===== src/rtl/jump_control_unit_p.sv =====
// jump_control_unit_p: registered branch / call / return / interrupt redirect
// unit for a pipelined core. Decides at each rising edge whether the next PC
// comes from jmp_loc, and keeps a small return-address stack shared by
// subroutine calls and interrupt entry.
//
// Build option: define JCU_CALL_RET_EN to decode CALL and RET. Without it those
// opcodes behave as NOP and the stack is used only by interrupt entry and RETI.
module jump_control_unit_p #(
  parameter int                ADDR_W    = 8,
  parameter int                INS_W     = 20,
  parameter int                STK_DEPTH = 4,
  parameter logic [ADDR_W-1:0] ISR_VEC   = ADDR_W'('hF0)
) (
  input  logic              clk,
  input  logic              reset,
  input  logic [INS_W-1:0]  ins,
  input  logic              interrupt,
  input  logic [ADDR_W-1:0] current_address,
  input  logic [3:0]        flag_ex,
  output logic              pc_mux_sel,
  output logic [ADDR_W-1:0] jmp_loc,
  output logic              int_ack,
  output logic              stk_err
);

  // Stack pointer carries one extra bit so "full" (count == STK_DEPTH) is
  // distinguishable from "empty" without wrapping.
  localparam int PTR_W = $clog2(STK_DEPTH);
  localparam int SP_W  = PTR_W + 1;

  localparam logic [4:0] OP_JMP  = 5'b11000;
  localparam logic [4:0] OP_JZ   = 5'b11100;
  localparam logic [4:0] OP_JNZ  = 5'b11101;
  localparam logic [4:0] OP_JC   = 5'b11110;
  localparam logic [4:0] OP_JNC  = 5'b11111;
  localparam logic [4:0] OP_CALL = 5'b11010;
  localparam logic [4:0] OP_RET  = 5'b11011;
  localparam logic [4:0] OP_RETI = 5'b10000;

  // RUN decides normally; SHADOW is the one cycle after a redirect, during
  // which the instruction in execute is the wrong-path one and is squashed.
  typedef enum logic {
    ST_RUN    = 1'b0,
    ST_SHADOW = 1'b1
  } state_e;

  state_e state, next_state;

  logic              ie, ie_next;
  logic [SP_W-1:0]   sp;
  logic [ADDR_W-1:0] stack_mem [STK_DEPTH];

  logic              sel_next;
  logic [ADDR_W-1:0] loc_next;
  logic              ack_next;
  logic              err_set;
  logic              push_req;
  logic              pop_req;
  logic [ADDR_W-1:0] push_data;
  logic              do_push;
  logic              do_pop;

  logic [4:0]        opcode;
  logic [ADDR_W-1:0] target;
  logic              flag_z;
  logic              flag_c;
  logic              stk_full;
  logic              stk_empty;
  logic [PTR_W-1:0]  top_idx;
  logic [ADDR_W-1:0] stack_top;
  logic              unused_bits;

  assign opcode    = ins[INS_W-1:INS_W-5];
  assign target    = ins[ADDR_W-1:0];
  assign flag_z    = flag_ex[3];
  assign flag_c    = flag_ex[2];
  assign stk_full  = (sp == SP_W'(STK_DEPTH));
  assign stk_empty = (sp == '0);
  assign top_idx   = sp[PTR_W-1:0] - 1'b1;
  assign stack_top = stack_mem[top_idx];

  // Middle instruction bits and the V/N flags play no part in control flow.
  assign unused_bits = ^{ins, flag_ex[1:0]};

  // Overflowing pushes and underflowing pops leave the stack untouched; the
  // request itself still reaches err_set below.
  assign do_push = push_req && !stk_full;
  assign do_pop  = pop_req && !stk_empty;

  // Next-state and redirect decision; interrupt beats the instruction in RUN.
  // NOTE: every output of this block gets a default first so no path can leave
  // a value unassigned and infer a latch.
  always_comb begin
    next_state = state;
    sel_next   = 1'b0;
    loc_next   = jmp_loc;
    ack_next   = 1'b0;
    ie_next    = ie;
    err_set    = 1'b0;
    push_req   = 1'b0;
    pop_req    = 1'b0;
    push_data  = current_address;

    unique case (state)
      ST_RUN: begin
        if (interrupt && ie) begin
          // The instruction at current_address has not executed; resume there.
          push_req   = 1'b1;
          push_data  = current_address;
          err_set    = stk_full;
          sel_next   = 1'b1;
          loc_next   = ISR_VEC;
          ack_next   = 1'b1;
          ie_next    = 1'b0;
          next_state = ST_SHADOW;
        end else begin
          case (opcode)
            OP_JMP: begin
              sel_next   = 1'b1;
              loc_next   = target;
              next_state = ST_SHADOW;
            end
            OP_JZ, OP_JNZ, OP_JC, OP_JNC: begin
              if ((opcode == OP_JZ  &&  flag_z) ||
                  (opcode == OP_JNZ && !flag_z) ||
                  (opcode == OP_JC  &&  flag_c) ||
                  (opcode == OP_JNC && !flag_c)) begin
                sel_next   = 1'b1;
                loc_next   = target;
                next_state = ST_SHADOW;
              end
            end
`ifdef JCU_CALL_RET_EN
            OP_CALL: begin
              // A full stack loses the return address but the call still goes.
              push_req   = 1'b1;
              push_data  = current_address + 1'b1;
              err_set    = stk_full;
              sel_next   = 1'b1;
              loc_next   = target;
              next_state = ST_SHADOW;
            end
            OP_RET: begin
              pop_req = 1'b1;
              if (stk_empty) begin
                err_set = 1'b1;
              end else begin
                sel_next   = 1'b1;
                loc_next   = stack_top;
                next_state = ST_SHADOW;
              end
            end
`endif
            OP_RETI: begin
              // Interrupts are re-enabled even when there is nothing to return to.
              pop_req = 1'b1;
              ie_next = 1'b1;
              if (stk_empty) begin
                err_set = 1'b1;
              end else begin
                sel_next   = 1'b1;
                loc_next   = stack_top;
                next_state = ST_SHADOW;
              end
            end
            default: ;
          endcase
        end
      end
      ST_SHADOW: begin
        // Wrong-path instruction squashed; a pending interrupt waits for RUN.
        next_state = ST_RUN;
      end
      default: next_state = ST_RUN;
    endcase
  end

  // Control state, registered outputs and stack pointer.
  // NOTE: sequential state uses non-blocking assignments so every register
  // samples the pre-edge values regardless of statement order.
  always_ff @(posedge clk or negedge reset) begin
    if (!reset) begin
      state      <= ST_RUN;
      pc_mux_sel <= 1'b0;
      jmp_loc    <= '0;
      int_ack    <= 1'b0;
      stk_err    <= 1'b0;
      ie         <= 1'b1;
      sp         <= '0;
    end else begin
      state      <= next_state;
      pc_mux_sel <= sel_next;
      jmp_loc    <= loc_next;
      int_ack    <= ack_next;
      stk_err    <= stk_err | err_set;
      ie         <= ie_next;
      if (do_push) begin
        sp <= sp + 1'b1;
      end else if (do_pop) begin
        sp <= sp - 1'b1;
      end
    end
  end

  // Return-address storage.
  // NOTE: the array itself is not reset; clearing sp makes every entry
  // unreachable, and no read happens without a prior write.
  always_ff @(posedge clk) begin
    if (do_push) begin
      stack_mem[sp[PTR_W-1:0]] <= push_data;
    end
  end

endmodule


===== config.mk =====
export PLATFORM = ihp-sg13g2
export DESIGN_NAME = jump_control_unit_p
export DESIGN_NICKNAME = d
export VERILOG_FILES = /design/src/rtl/jump_control_unit_p.sv
export SDC_FILE = /design/constraint.sdc
export NUM_CORES = 1
export LEC_CHECK = 0
export ABC_AREA = 1
export BUFFER_PORTS_ARGS = -buffer_cell sg13g2_buf_1
export CAP_MARGIN = 20
export CORE_ASPECT_RATIO = 1.5
export CORE_MARGIN = 22
export CORE_UTILIZATION = 35
export CTS_CLUSTER_DIAMETER = 200
export CTS_CLUSTER_SIZE = 8
export DETAILED_ROUTE_END_ITERATION = 6
export SETUP_SLACK_MARGIN = 0.5
export SLEW_MARGIN = 40
export SYNTH_ARGS = -nofsm -noshare
export SYNTH_HDL_FRONTEND = slang
export SYNTH_SLANG_ARGS = --single-unit

===== constraint.sdc =====
create_clock -name clk -period 0.9 [get_ports clk]
set_input_delay 0.045 -clock clk [delete_from_list [all_inputs] [get_ports clk]]
set_output_delay 0.045 -clock clk [all_outputs]
set_load 0.1 [all_outputs]

==> impl_metrics.json, run 1 <==
{
  "outcome": "finished with violations",
  "violations": "hold timing, setup timing",
  "cp_max_fo": 6,
  "cts_buffer_depth": 2,
  "regArea_um2": 2330,
  "track_usage_pct": 5.35,
  "multiInputGateArea_um2": 1860,
  "min_path_cells": 3,
  "place_hpwl_um": 6570,
  "arrival_ns": 1.13,
  "vias": 2250,
  "yosys.cell_count.top_type": "nand2_1",
  "grt_max_degree": 9,
  "critPathLaunchType": "register",
  "routedWlPerCell_um": 20.7,
  "taps": 0,
  "dpl_worst_slack_ns": -0.123,
  "grt_pass1_wl_um": 14100,
  "cts_tree": "built",
  "cts_buffers": 9,
  "yosysTopAreaCell": "dfrbpq_1",
  "n_antenna_cell": 0,
  "layout.nets": 471,
  "synth_top_area_share_pct": 54.0,
  "h-tree-depth": 3,
  "final_area_um2": 6350,
  "synth-warning-count": 1,
  "drv_fanout": 0,
  "cp_num_buf_inv": 2,
  "cts_root_buf": "buf_4",
  "fin_crit_ns": 1.01,
  "min_path_type": "input port to register",
  "r2r_cells": 9,
  "ys_ff_latch": 47,
  "tightest_slew_ns": 0.236,
  "whs_ns": -0.0197,
  "critical-path-max-stage-delay_ns": 0.22,
  "synth.distinct_cells": 21,
  "yosysSeqAreaShare_pct": 54.0,
  "postSynthAreaPerCell_um2": 14.9,
  "fin_ws_ns": -0.109,
  "cp-end-kind": "register",
  "yosys_most_used_dff": "dfrbpq_1",
  "hold_violations": 5,
  "critPathSlowestCell": "dfrbpq_2",
  "clk_latency_ns": 0.24,
  "placed_area_um2": 5130,
  "port_buffers": 36,
  "crit_family": "simple AND/OR/NAND/NOR gates",
  "ant_nets": 0,
  "ys_top_cells_by_area": "dfrbpq_1 54%, nand2_1 14%, o21ai_1 6.4%",
  "powerDensity_nw_per_um2": 1510,
  "setup_violations": 44,
  "path_class": "register to register",
  "clock-skew-final_ns": 0.00970,
  "ioPinCount": 46,
  "synth_comb_area_leader": "simple AND/OR/NAND/NOR gates",
  "grt_overflow": 0,
  "drv_slew": 0,
  "grt_setup_unrepaired": "true",
  "syn_area_um2": 4260,
  "antenna_found_initial": 0,
  "drtIter0Drc": 75,
  "firstDrtPassIters": 4,
  "peakVddDrop_mv": 12.0,
  "crit_cells": 9,
  "synthTopCellsByCount": "83 x nand2_1, 47 x dfrbpq_1, 30 x inv_1, 30 x o21ai_1, 27 x nor2_1",
  "synth-xor-area-share_pct": 0.340,
  "fmax_mhz": 992,
  "drc": 0,
  "die_x_um": 134,
  "routed_wl_um": 9130,
  "synth_compound_area_share_pct": 12.8,
  "power.leakage_nw": 392,
  "row_count": 35,
  "yosys.area_share.simple_pct": 25.9,
  "syn_to_final_growth_pct": 48.9,
  "gp_congestion": 0.499,
  "grt_pass1_vias": 2310,
  "synth_cells": 287,
  "muxShareOfSynthArea_pct": 0,
  "max-cap-violations": 0,
  "start_util_pct": 35.9,
  "vias_per_cell": 5.10,
  "drive_above_1_share_pct": 31.3,
  "worstPathRequired_ns": 1.02,
  "cts_sinks": 47,
  "crit_chain": "buf_1, nor2_2, buf_2, nand2_2, o21ai_1, nor2_2, a21oi_2, nand2_1, nand2_1",
  "die_h_um": 179,
  "finalCritPeriodShare_pct": 112,
  "nFillCells": 680,
  "core-area_um2": 11900,
  "clk_pin_slew_ns": 0.06,
  "relSlewSlack_pct": 90.6,
  "dieArea_um2": 24000
}
[path summary, 6_finish.rpt]
check	from	end	slack [ns]
setup reg to reg	sp[1]$_DFFE_PN0P_	jmp_loc[7]$_DFFE_PN0P_	-0.11
setup / recovery	sp[1]$_DFFE_PN0P_	jmp_loc[7]$_DFFE_PN0P_	-0.11
hold / removal	current_address[2]	stack_mem[1][2]$_DFFE_PP_	-0.02
max in group asynchronous	reset	jmp_loc[5]$_DFFE_PN0P_	0.52
hold reg to reg	stack_mem[3][7]$_DFFE_PP_	stack_mem[3][7]$_DFFE_PP_	0.29
min in group asynchronous	reset	stk_err$_DFF_PN0_	0.17
[worst min-delay path, delay by kind of cell]
kind / cells / cell delay (ns)
simple gates: 1 / 0.04
buf+inv: 1 / 0.07
compound gates: 1 / 0.03
[per-layer routing]
metal | GRT usage, % | wire, µm | vias to the layer above
Metal1 | - | - | 1219
Metal2 | 15.2 | 5500 | 1001
Metal3 | 7.28 | 3490 | 30
Metal4 | 0 | 138 | 0
Metal5 | 0 | 0 | -
[cell families (layout without fill, tap and decap cells)]
logic type / Yosys count / count (layout)
buffers and inverters: 40 / 163
AO/OA/AOI/OAI: 58 / 58
other: 1 / 32
XOR/XNOR: 1 / 1
AND/OR/NAND/NOR: 140 / 140
flip-flops: 47 / 47
[layout by cell type (no fill, tap or decap), drive strengths merged]
| cell | Yosys | final |
|---|---|---|
| o21ai | 30 | 30 |
| a22oi | 7 | 7 |
| nor2b | 2 | 2 |
| nand2 | 93 | 93 |
| xnor2 | 1 | 1 |
| nand3 | 8 | 8 |
| nor3 | 1 | 1 |
| buf | 6 | 128 |
| nand2b | 1 | 1 |
| a21oi | 19 | 19 |
| tiehi | 1 | 32 |
| a21o | 2 | 2 |
| nor2 | 35 | 35 |
| inv | 34 | 35 |
| dfrbpq | 47 | 47 |
[where the power goes]
group          total, mW  switching [mW]  internal (mW)
Sequential          4.68           0.456           4.22
Clock              0.935           0.489          0.446
Combinational       3.94            2.06           1.88
[registers in the layout, indices dropped and copies added, names as in the netlist]
name,cells
stack_mem,32
pc_mux_sel,1
stk_err,1
ie,1
int_ack,1
jmp_loc,8
sp,3
[per-stage QoR]
stage / util [%] / hold slack, ns / cells / TNS, ns / total power, mW
after floorplan: - / 0.138 / 318 / -0.684 / 6.36
after global placement: 43.2 / 0.222 / 391 / -1.88 / 7.16
after detailed placement: 43.2 / 0.227 / 391 / -2.93 / 7.22
after CTS: 51.0 / -0.0244 / 430 / -1.90 / 9.28
after global routing: 53.5 / -0.0263 / 441 / -5.50 / 10.0
final: 53.5 / -0.0197 / 441 / -2.44 / 9.56
[timing repair]
item,4_1_cts,5_1_grt
pin swaps,27,16
setup endpoints to repair,58,58
resized for setup,79,32
setup buffers,23,11
hold endpoints to repair,7,7
[area by class of cell]
type | instances | share of cell area [%]
flip-flops and latches | 47 | 36.6
multi-input cells | 199 | 29.3
clock buffers | 15 | 2.74
repair buffers | 113 | 24.3
inverters | 34 | 3.26
tie cells | 32 | 3.66
clock inverters | 1 | 0.0857
(Power assumes the default switching activity.)
==> inputs of run 2 (changes only) <==
==> constraint.sdc (replaced) <==
create_clock -name clk -period 1.1 [get_ports clk]
set_input_delay 0.055 -clock clk [delete_from_list [all_inputs] [get_ports clk]]
set_output_delay 0.055 -clock clk [all_outputs]
set_load 0.1 [all_outputs]
==> run 2 against run 1 <==
The flow now finishes without violations. Cell area rose by 2.1%. Clock skew fell by 0.0045 ns. Largest cell class unchanged. Power fell by 17%.
==> impl_metrics.json, run 2 (same netlist as run 1, synthesis figures left out) <==
{
  "hp-start": "current_address[7]",
  "cts_buffers": 9,
  "finalCritPeriodShare_pct": 93.4,
  "start_util_pct": 35.9,
  "die_h_um": 179,
  "vias_per_cell": 5.28,
  "clockPowerShare_pct": 9.4,
  "grt_pass1_wl_um": 13600,
  "arrival_ns": 1.14,
  "hold_violations": 0,
  "grt_pass1_vias": 2183,
  "utilization_pct": 54.6,
  "p_comb_share_pct": 42.6,
  "die_x_um": 134,
  "switching_share_pct": 31.4,
  "p_int_mw": 5.44,
  "relSlewSlack_pct": 90.5,
  "taps": 0,
  "ant_nets": 0,
  "max-cap-violations": 0,
  "fin_ws_ns": 0.0726,
  "antenna_found_initial": 0,
  "core-area_um2": 11900,
  "placed_area_um2": 4850,
  "place_hpwl_um": 6080,
  "row_count": 35,
  "ioPinCount": 46,
  "min_path_type": "input port to register",
  "grt_overflow": 0,
  "cts_buffer_depth": 2,
  "fin_crit_ns": 1.03,
  "vias": 2358,
  "drv_fanout": 0,
  "clk_latency_ns": 0.23,
  "fin_cells": 447,
  "n_antenna_cell": 0,
  "critPathLaunchType": "register",
  "final_area_um2": 6480,
  "powerDensity_nw_per_um2": 1220,
  "power_frac_seq_pct": 48.0,
  "cp-end-kind": "register",
  "reg2reg_from": "sp[1]$_DFFE_PN0P_",
  "cts_sinks": 47,
  "clk_pin_slew_ns": 0.05,
  "final_common_cell": "buf_1",
  "peakVddDrop_mv": 8.17,
  "setup_violations": 0,
  "drc": 0,
  "cp_max_fo": 6,
  "clock-skew-final_ns": 0.00516,
  "fin_tns_setup_ns": 0,
  "track_usage_pct": 5.16,
  "h-tree-depth": 3,
  "drv_slew": 0,
  "tightest_slew_ns": 0.237,
  "grt_max_degree": 9,
  "firstDrtPassIters": 4,
  "r2r_cells": 8,
  "place_inst": 369,
  "gp_congestion": 0.496,
  "path_class": "register to register",
  "routedWlPerCell_um": 21.4,
  "power.leakage_nw": 386,
  "routed_wl_um": 9560,
  "worstReg2RegEnd": "jmp_loc[6]$_DFFE_PN0P_",
  "worstPathRequired_ns": 1.21,
  "hold_end": "stack_mem[2][7]$_DFFE_PP_",
  "cts_root_buf": "buf_4",
  "grt_setup_unrepaired": "true",
  "p_sw_mw": 2.49,
  "dieArea_um2": 24000,
  "fmax_mhz": 973,
  "min_path_cells": 3,
  "mostFrequentLayoutCells": "78 x buf_1, 55 x nand2_1, 38 x nand2_2",
  "syn_to_final_growth_pct": 52.0,
  "cts_tree": "built",
  "outcome": "finished, final reports clean",
  "drive_above_1_share_pct": 31.3,
  "port_buffers": 36,
  "dpl_worst_slack_ns": 0.00897,
  "drtIter0Drc": 78,
  "largest_reg_flops": 32,
  "regToRegSetupSlack_ns": 0.07,
  "layout.nets": 477
}
run 2: cell types whose count changed in the layout (fill, tap and decap cells not counted), moves of 2 or more:
| cell | previous run | this run |
|---|---|---|
| buf_2 | 14 | 12 |
| buf_4 | 12 | 9 |
| nor2_2 | 18 | 22 |
| dlygate4sd3_1 | 0 | 5 |
| buf_16 | 13 | 11 |
| buf_8 | 11 | 19 |
| nor2_1 | 17 | 13 |
run 2: final cells by class:
type	count	area, µm²
fillers	674	5390
flip-flops and latches	47	2320
multi-input cells	199	1870
repair buffers	119	1660
tie cells	32	232
inverters	34	218
clock buffers	15	174
clock inverters	1	5.44
run 2: power groups by stage:
stage	clock (mW)	sequential (mW)	combinational (mW)
after floorplan	0	4.20	0.976
after global placement	0	3.67	1.97
after detailed placement	0	3.69	1.99
after CTS	0.773	3.76	2.81
after global routing	0.835	3.86	3.64
final	0.746	3.81	3.38
run 2: through the flow:
step | power, mW | hold slack (ns)
floorplan | 5.17 | 0.148
global placement | 5.64 | 0.234
detailed placement | 5.68 | 0.234
CTS | 7.34 | 0.00147
global route | 8.33 | -0.000968
finish | 7.93 | 0.0179
run 2: critical path: stages (launching register included):
cell	delay [ns]
dfrbpq_2	0.22
nor2_2	0.13
nand2_2	0.11
nor3_2	0.13
nor2b_1	0.08
nand2_2	0.07
buf_8	0.09
nand2_1	0.05
nand2_1	0.04
run 2: how the worst max path moves through the flow:
stage,startpoint,endpoint,slack [ns],depth (start not counted)
after floorplan,pc_mux_sel$_DFF_PN0_,stack_mem[2][5]$_DFFE_PP_,0.15,6
after global placement,sp[1]$_DFFE_PN0P_,stack_mem[0][2]$_DFFE_PP_,0.05,6
after detailed placement,sp[1]$_DFFE_PN0P_,stack_mem[0][2]$_DFFE_PP_,0.009,6
after CTS,ie$_DFFE_PN1P_,stack_mem[1][5]$_DFFE_PP_,0.14,9
after global routing,ie$_DFFE_PN1P_,ie$_DFFE_PN1P_,0.02,11
final,sp[1]$_DFFE_PN0P_,jmp_loc[6]$_DFFE_PN0P_,0.07,8
run 2: what timing repair did:
action | in CTS | in global routing
setup endpoints to repair | 58 | 58
gates resized for setup | 88 | 60
hold buffers | 4 | 1
endpoints found under the hold margin | 4 | 1
pin swaps | 18 | 24
setup buffers | 41 | 16
run 2: per-layer routing:
metal | track usage [%] | vias to the layer above | routed length [µm] | part of all wire [%]
Metal1 | - | 1234 | - | -
Metal2 | 14.6 | 1054 | 5740 | 60
Metal3 | 7.05 | 68 | 3480 | 36
Metal4 | 0 | 2 | 337 | 3.5
Metal5 | 0 | - | 7 | 0.073
==> inputs of run 3 (changes only) <==
==> constraint.sdc (replaced) <==
create_clock -name clk -period 1.1 [get_ports clk]
set_input_delay 0.055 -clock clk [delete_from_list [all_inputs] [get_ports clk]]
set_output_delay 0.055 -clock clk [all_outputs]
set_load 0.005 [all_outputs]
==> run 3 against run 2 <==
Setup slack better by 0.012 ns. Combinational power shrank 42%. Power shrank 19%. Routed wire length down 12%. Clock power increased by 0.7%. Critical path type unchanged. Largest power group unchanged.
==> impl_metrics.json, run 3 (same netlist as run 1, synthesis figures left out) <==
{
  "outcome": "finished, final reports clean",
  "fin_tns_setup_ns": 0,
  "cp_max_fo": 6,
  "switching_share_pct": 27.1,
  "place_hpwl_um": 6170,
  "placed_area_um2": 4850,
  "cts_buffers": 9,
  "setup_violations": 0,
  "ant_nets": 0,
  "drv_slew": 0,
  "syn_to_final_growth_pct": 36.1,
  "power_frac_seq_pct": 57.9,
  "row_count": 35,
  "dieArea_um2": 24000,
  "vias_per_cell": 5.09,
  "clk_pin_slew_ns": 0.05,
  "ioPinCount": 46,
  "drive_above_1_share_pct": 29.1,
  "antenna_found_initial": 0,
  "arrival_ns": 1.13,
  "fmax_mhz": 985,
  "powerDensity_nw_per_um2": 1110,
  "track_usage_pct": 5.04,
  "grt_setup_unrepaired": "true",
  "routed_wl_um": 8430,
  "cp-end-kind": "register",
  "peakVddDrop_mv": 5.68,
  "mostFrequentLayoutCells": "70 x buf_1, 54 x nand2_1, 41 x dfrbpq_1",
  "dr_wl_metal3_um": 3200,
  "p_sw_mw": 1.74,
  "critPathLaunchType": "register",
  "grt_pass1_vias": 2161,
  "max-cap-violations": 0,
  "worstPathRequired_ns": 1.22,
  "final_common_cell": "buf_1",
  "power.leakage_nw": 404,
  "h-tree-depth": 3,
  "die_x_um": 134,
  "fin_crit_ns": 1.02,
  "grt_pass1_wl_um": 13100,
  "cts_root_buf": "buf_4",
  "clk_latency_ns": 0.23,
  "p_int_mw": 4.68,
  "drv_fanout": 0,
  "relSlewSlack_pct": 90.1,
  "cts_buffer_depth": 2,
  "gp_congestion": 0.497,
  "n_antenna_cell": 0,
  "final_area_um2": 5800,
  "grt_max_degree": 9,
  "hold_violations": 0,
  "nFillCells": 744,
  "clockPowerShare_pct": 11.7,
  "finalCritPeriodShare_pct": 92.3,
  "tightest_slew_ns": 0.249,
  "cts_sinks": 47,
  "metal4_length_um": 293,
  "cts_tree": "built",
  "largest_reg_flops": 32,
  "core-area_um2": 11900,
  "drc": 0,
  "die_h_um": 179,
  "routedWlPerCell_um": 19.8,
  "drtIter0Drc": 85,
  "min_path_type": "input port to register",
  "port_buffers": 36,
  "whs_ns": 0.0605,
  "path_class": "register to register",
  "firstDrtPassIters": 4,
  "clock-skew-final_ns": 0.00854,
  "wl_metal2_um": 4930,
  "vias": 2168,
  "taps": 0,
  "p_comb_share_pct": 30.4,
  "start_util_pct": 35.9,
  "layout.nets": 456,
  "grt_overflow": 0
}
run 3: cell types whose count changed in the layout (fill, tap and decap cells not counted), sizes merged:
| cell | previous run | this run |
|---|---|---|
| buf | 129 | 106 |
| dlygate4sd3 | 5 | 7 |
run 3: metal layers:
metal | part of all wire, % | vias up | global-route usage (%)
Metal3 | 38 | 51 | 7.01
Metal4 | 3.5 | 0 | 0.0799
Metal1 | - | 1191 | -
Metal5 | 0 | - | 0
Metal2 | 59 | 926 | 14.0
run 3: stage by stage:
step,std cells,power [mW],util [%],setup slack (ns)
floorplan,318,4.66,-,0.197
global placement,367,5.08,40.9,0.108
detailed placement,367,5.14,40.9,0.0883
CTS,415,6.20,46.3,0.137
global route,426,6.80,48.9,0.0191
finish,426,6.42,48.9,0.0847
run 3: layout make-up:
class | count | area, µm² | share of cell area, %
sequential | 47 | 2310 | 39.9
multi-input combinational | 199 | 1890 | 32.6
timing repair buffer | 98 | 980 | 16.9
tie | 32 | 232 | 4.00
inverter | 34 | 203 | 3.50
clock buffer | 15 | 174 | 3.00
clock inverter | 1 | 5.44 | 0.0938
run 3: timing repair:
item,CTS,global route
setup buffers,28,8
hold buffers,4,3
pin swaps,13,15
hold endpoints to repair,4,4
endpoints found under the setup margin,47,56
resized for setup,40,45
run 3: worst paths after layout:
path	end	cells after the start	start	slack (ns)
worst max-delay path	sp[2]$_DFFE_PN0P_	7	sp[0]$_DFFE_PN0P_	0.08
worst min-delay path	stack_mem[1][3]$_DFFE_PP_	3	current_address[3]	0.06
worst max register to register	sp[2]$_DFFE_PN0P_	7	sp[0]$_DFFE_PN0P_	0.08
worst min register to register	stack_mem[3][6]$_DFFE_PP_	2	stack_mem[3][6]$_DFFE_PP_	0.30
max in group asynchronous	jmp_loc[0]$_DFFE_PN0P_	2	reset	0.61
min in group asynchronous	pc_mux_sel$_DFF_PN0_	1	reset	0.20
run 3: critical path, cell delays in order (launching register included):
cell and delay, ns:
dfrbpq_2 0.22, nor2_2 0.14, inv_2 0.06, o21ai_1 0.17, nand2_1 0.10, nand2_2 0.05, nand3_1 0.11, nand2_1 0.06
run 3: power groups by stage:
stage | Clock (mW) | Sequential (mW) | Combinational (mW)
5_1_grt | 0.849 | 3.76 | 2.19
6_report | 0.751 | 3.72 | 1.95
3_5_place_dp | 0 | 3.71 | 1.43
2_1_floorplan | 0 | 3.64 | 1.02
4_1_cts | 0.767 | 3.69 | 1.74
3_3_place_gp | 0 | 3.69 | 1.39
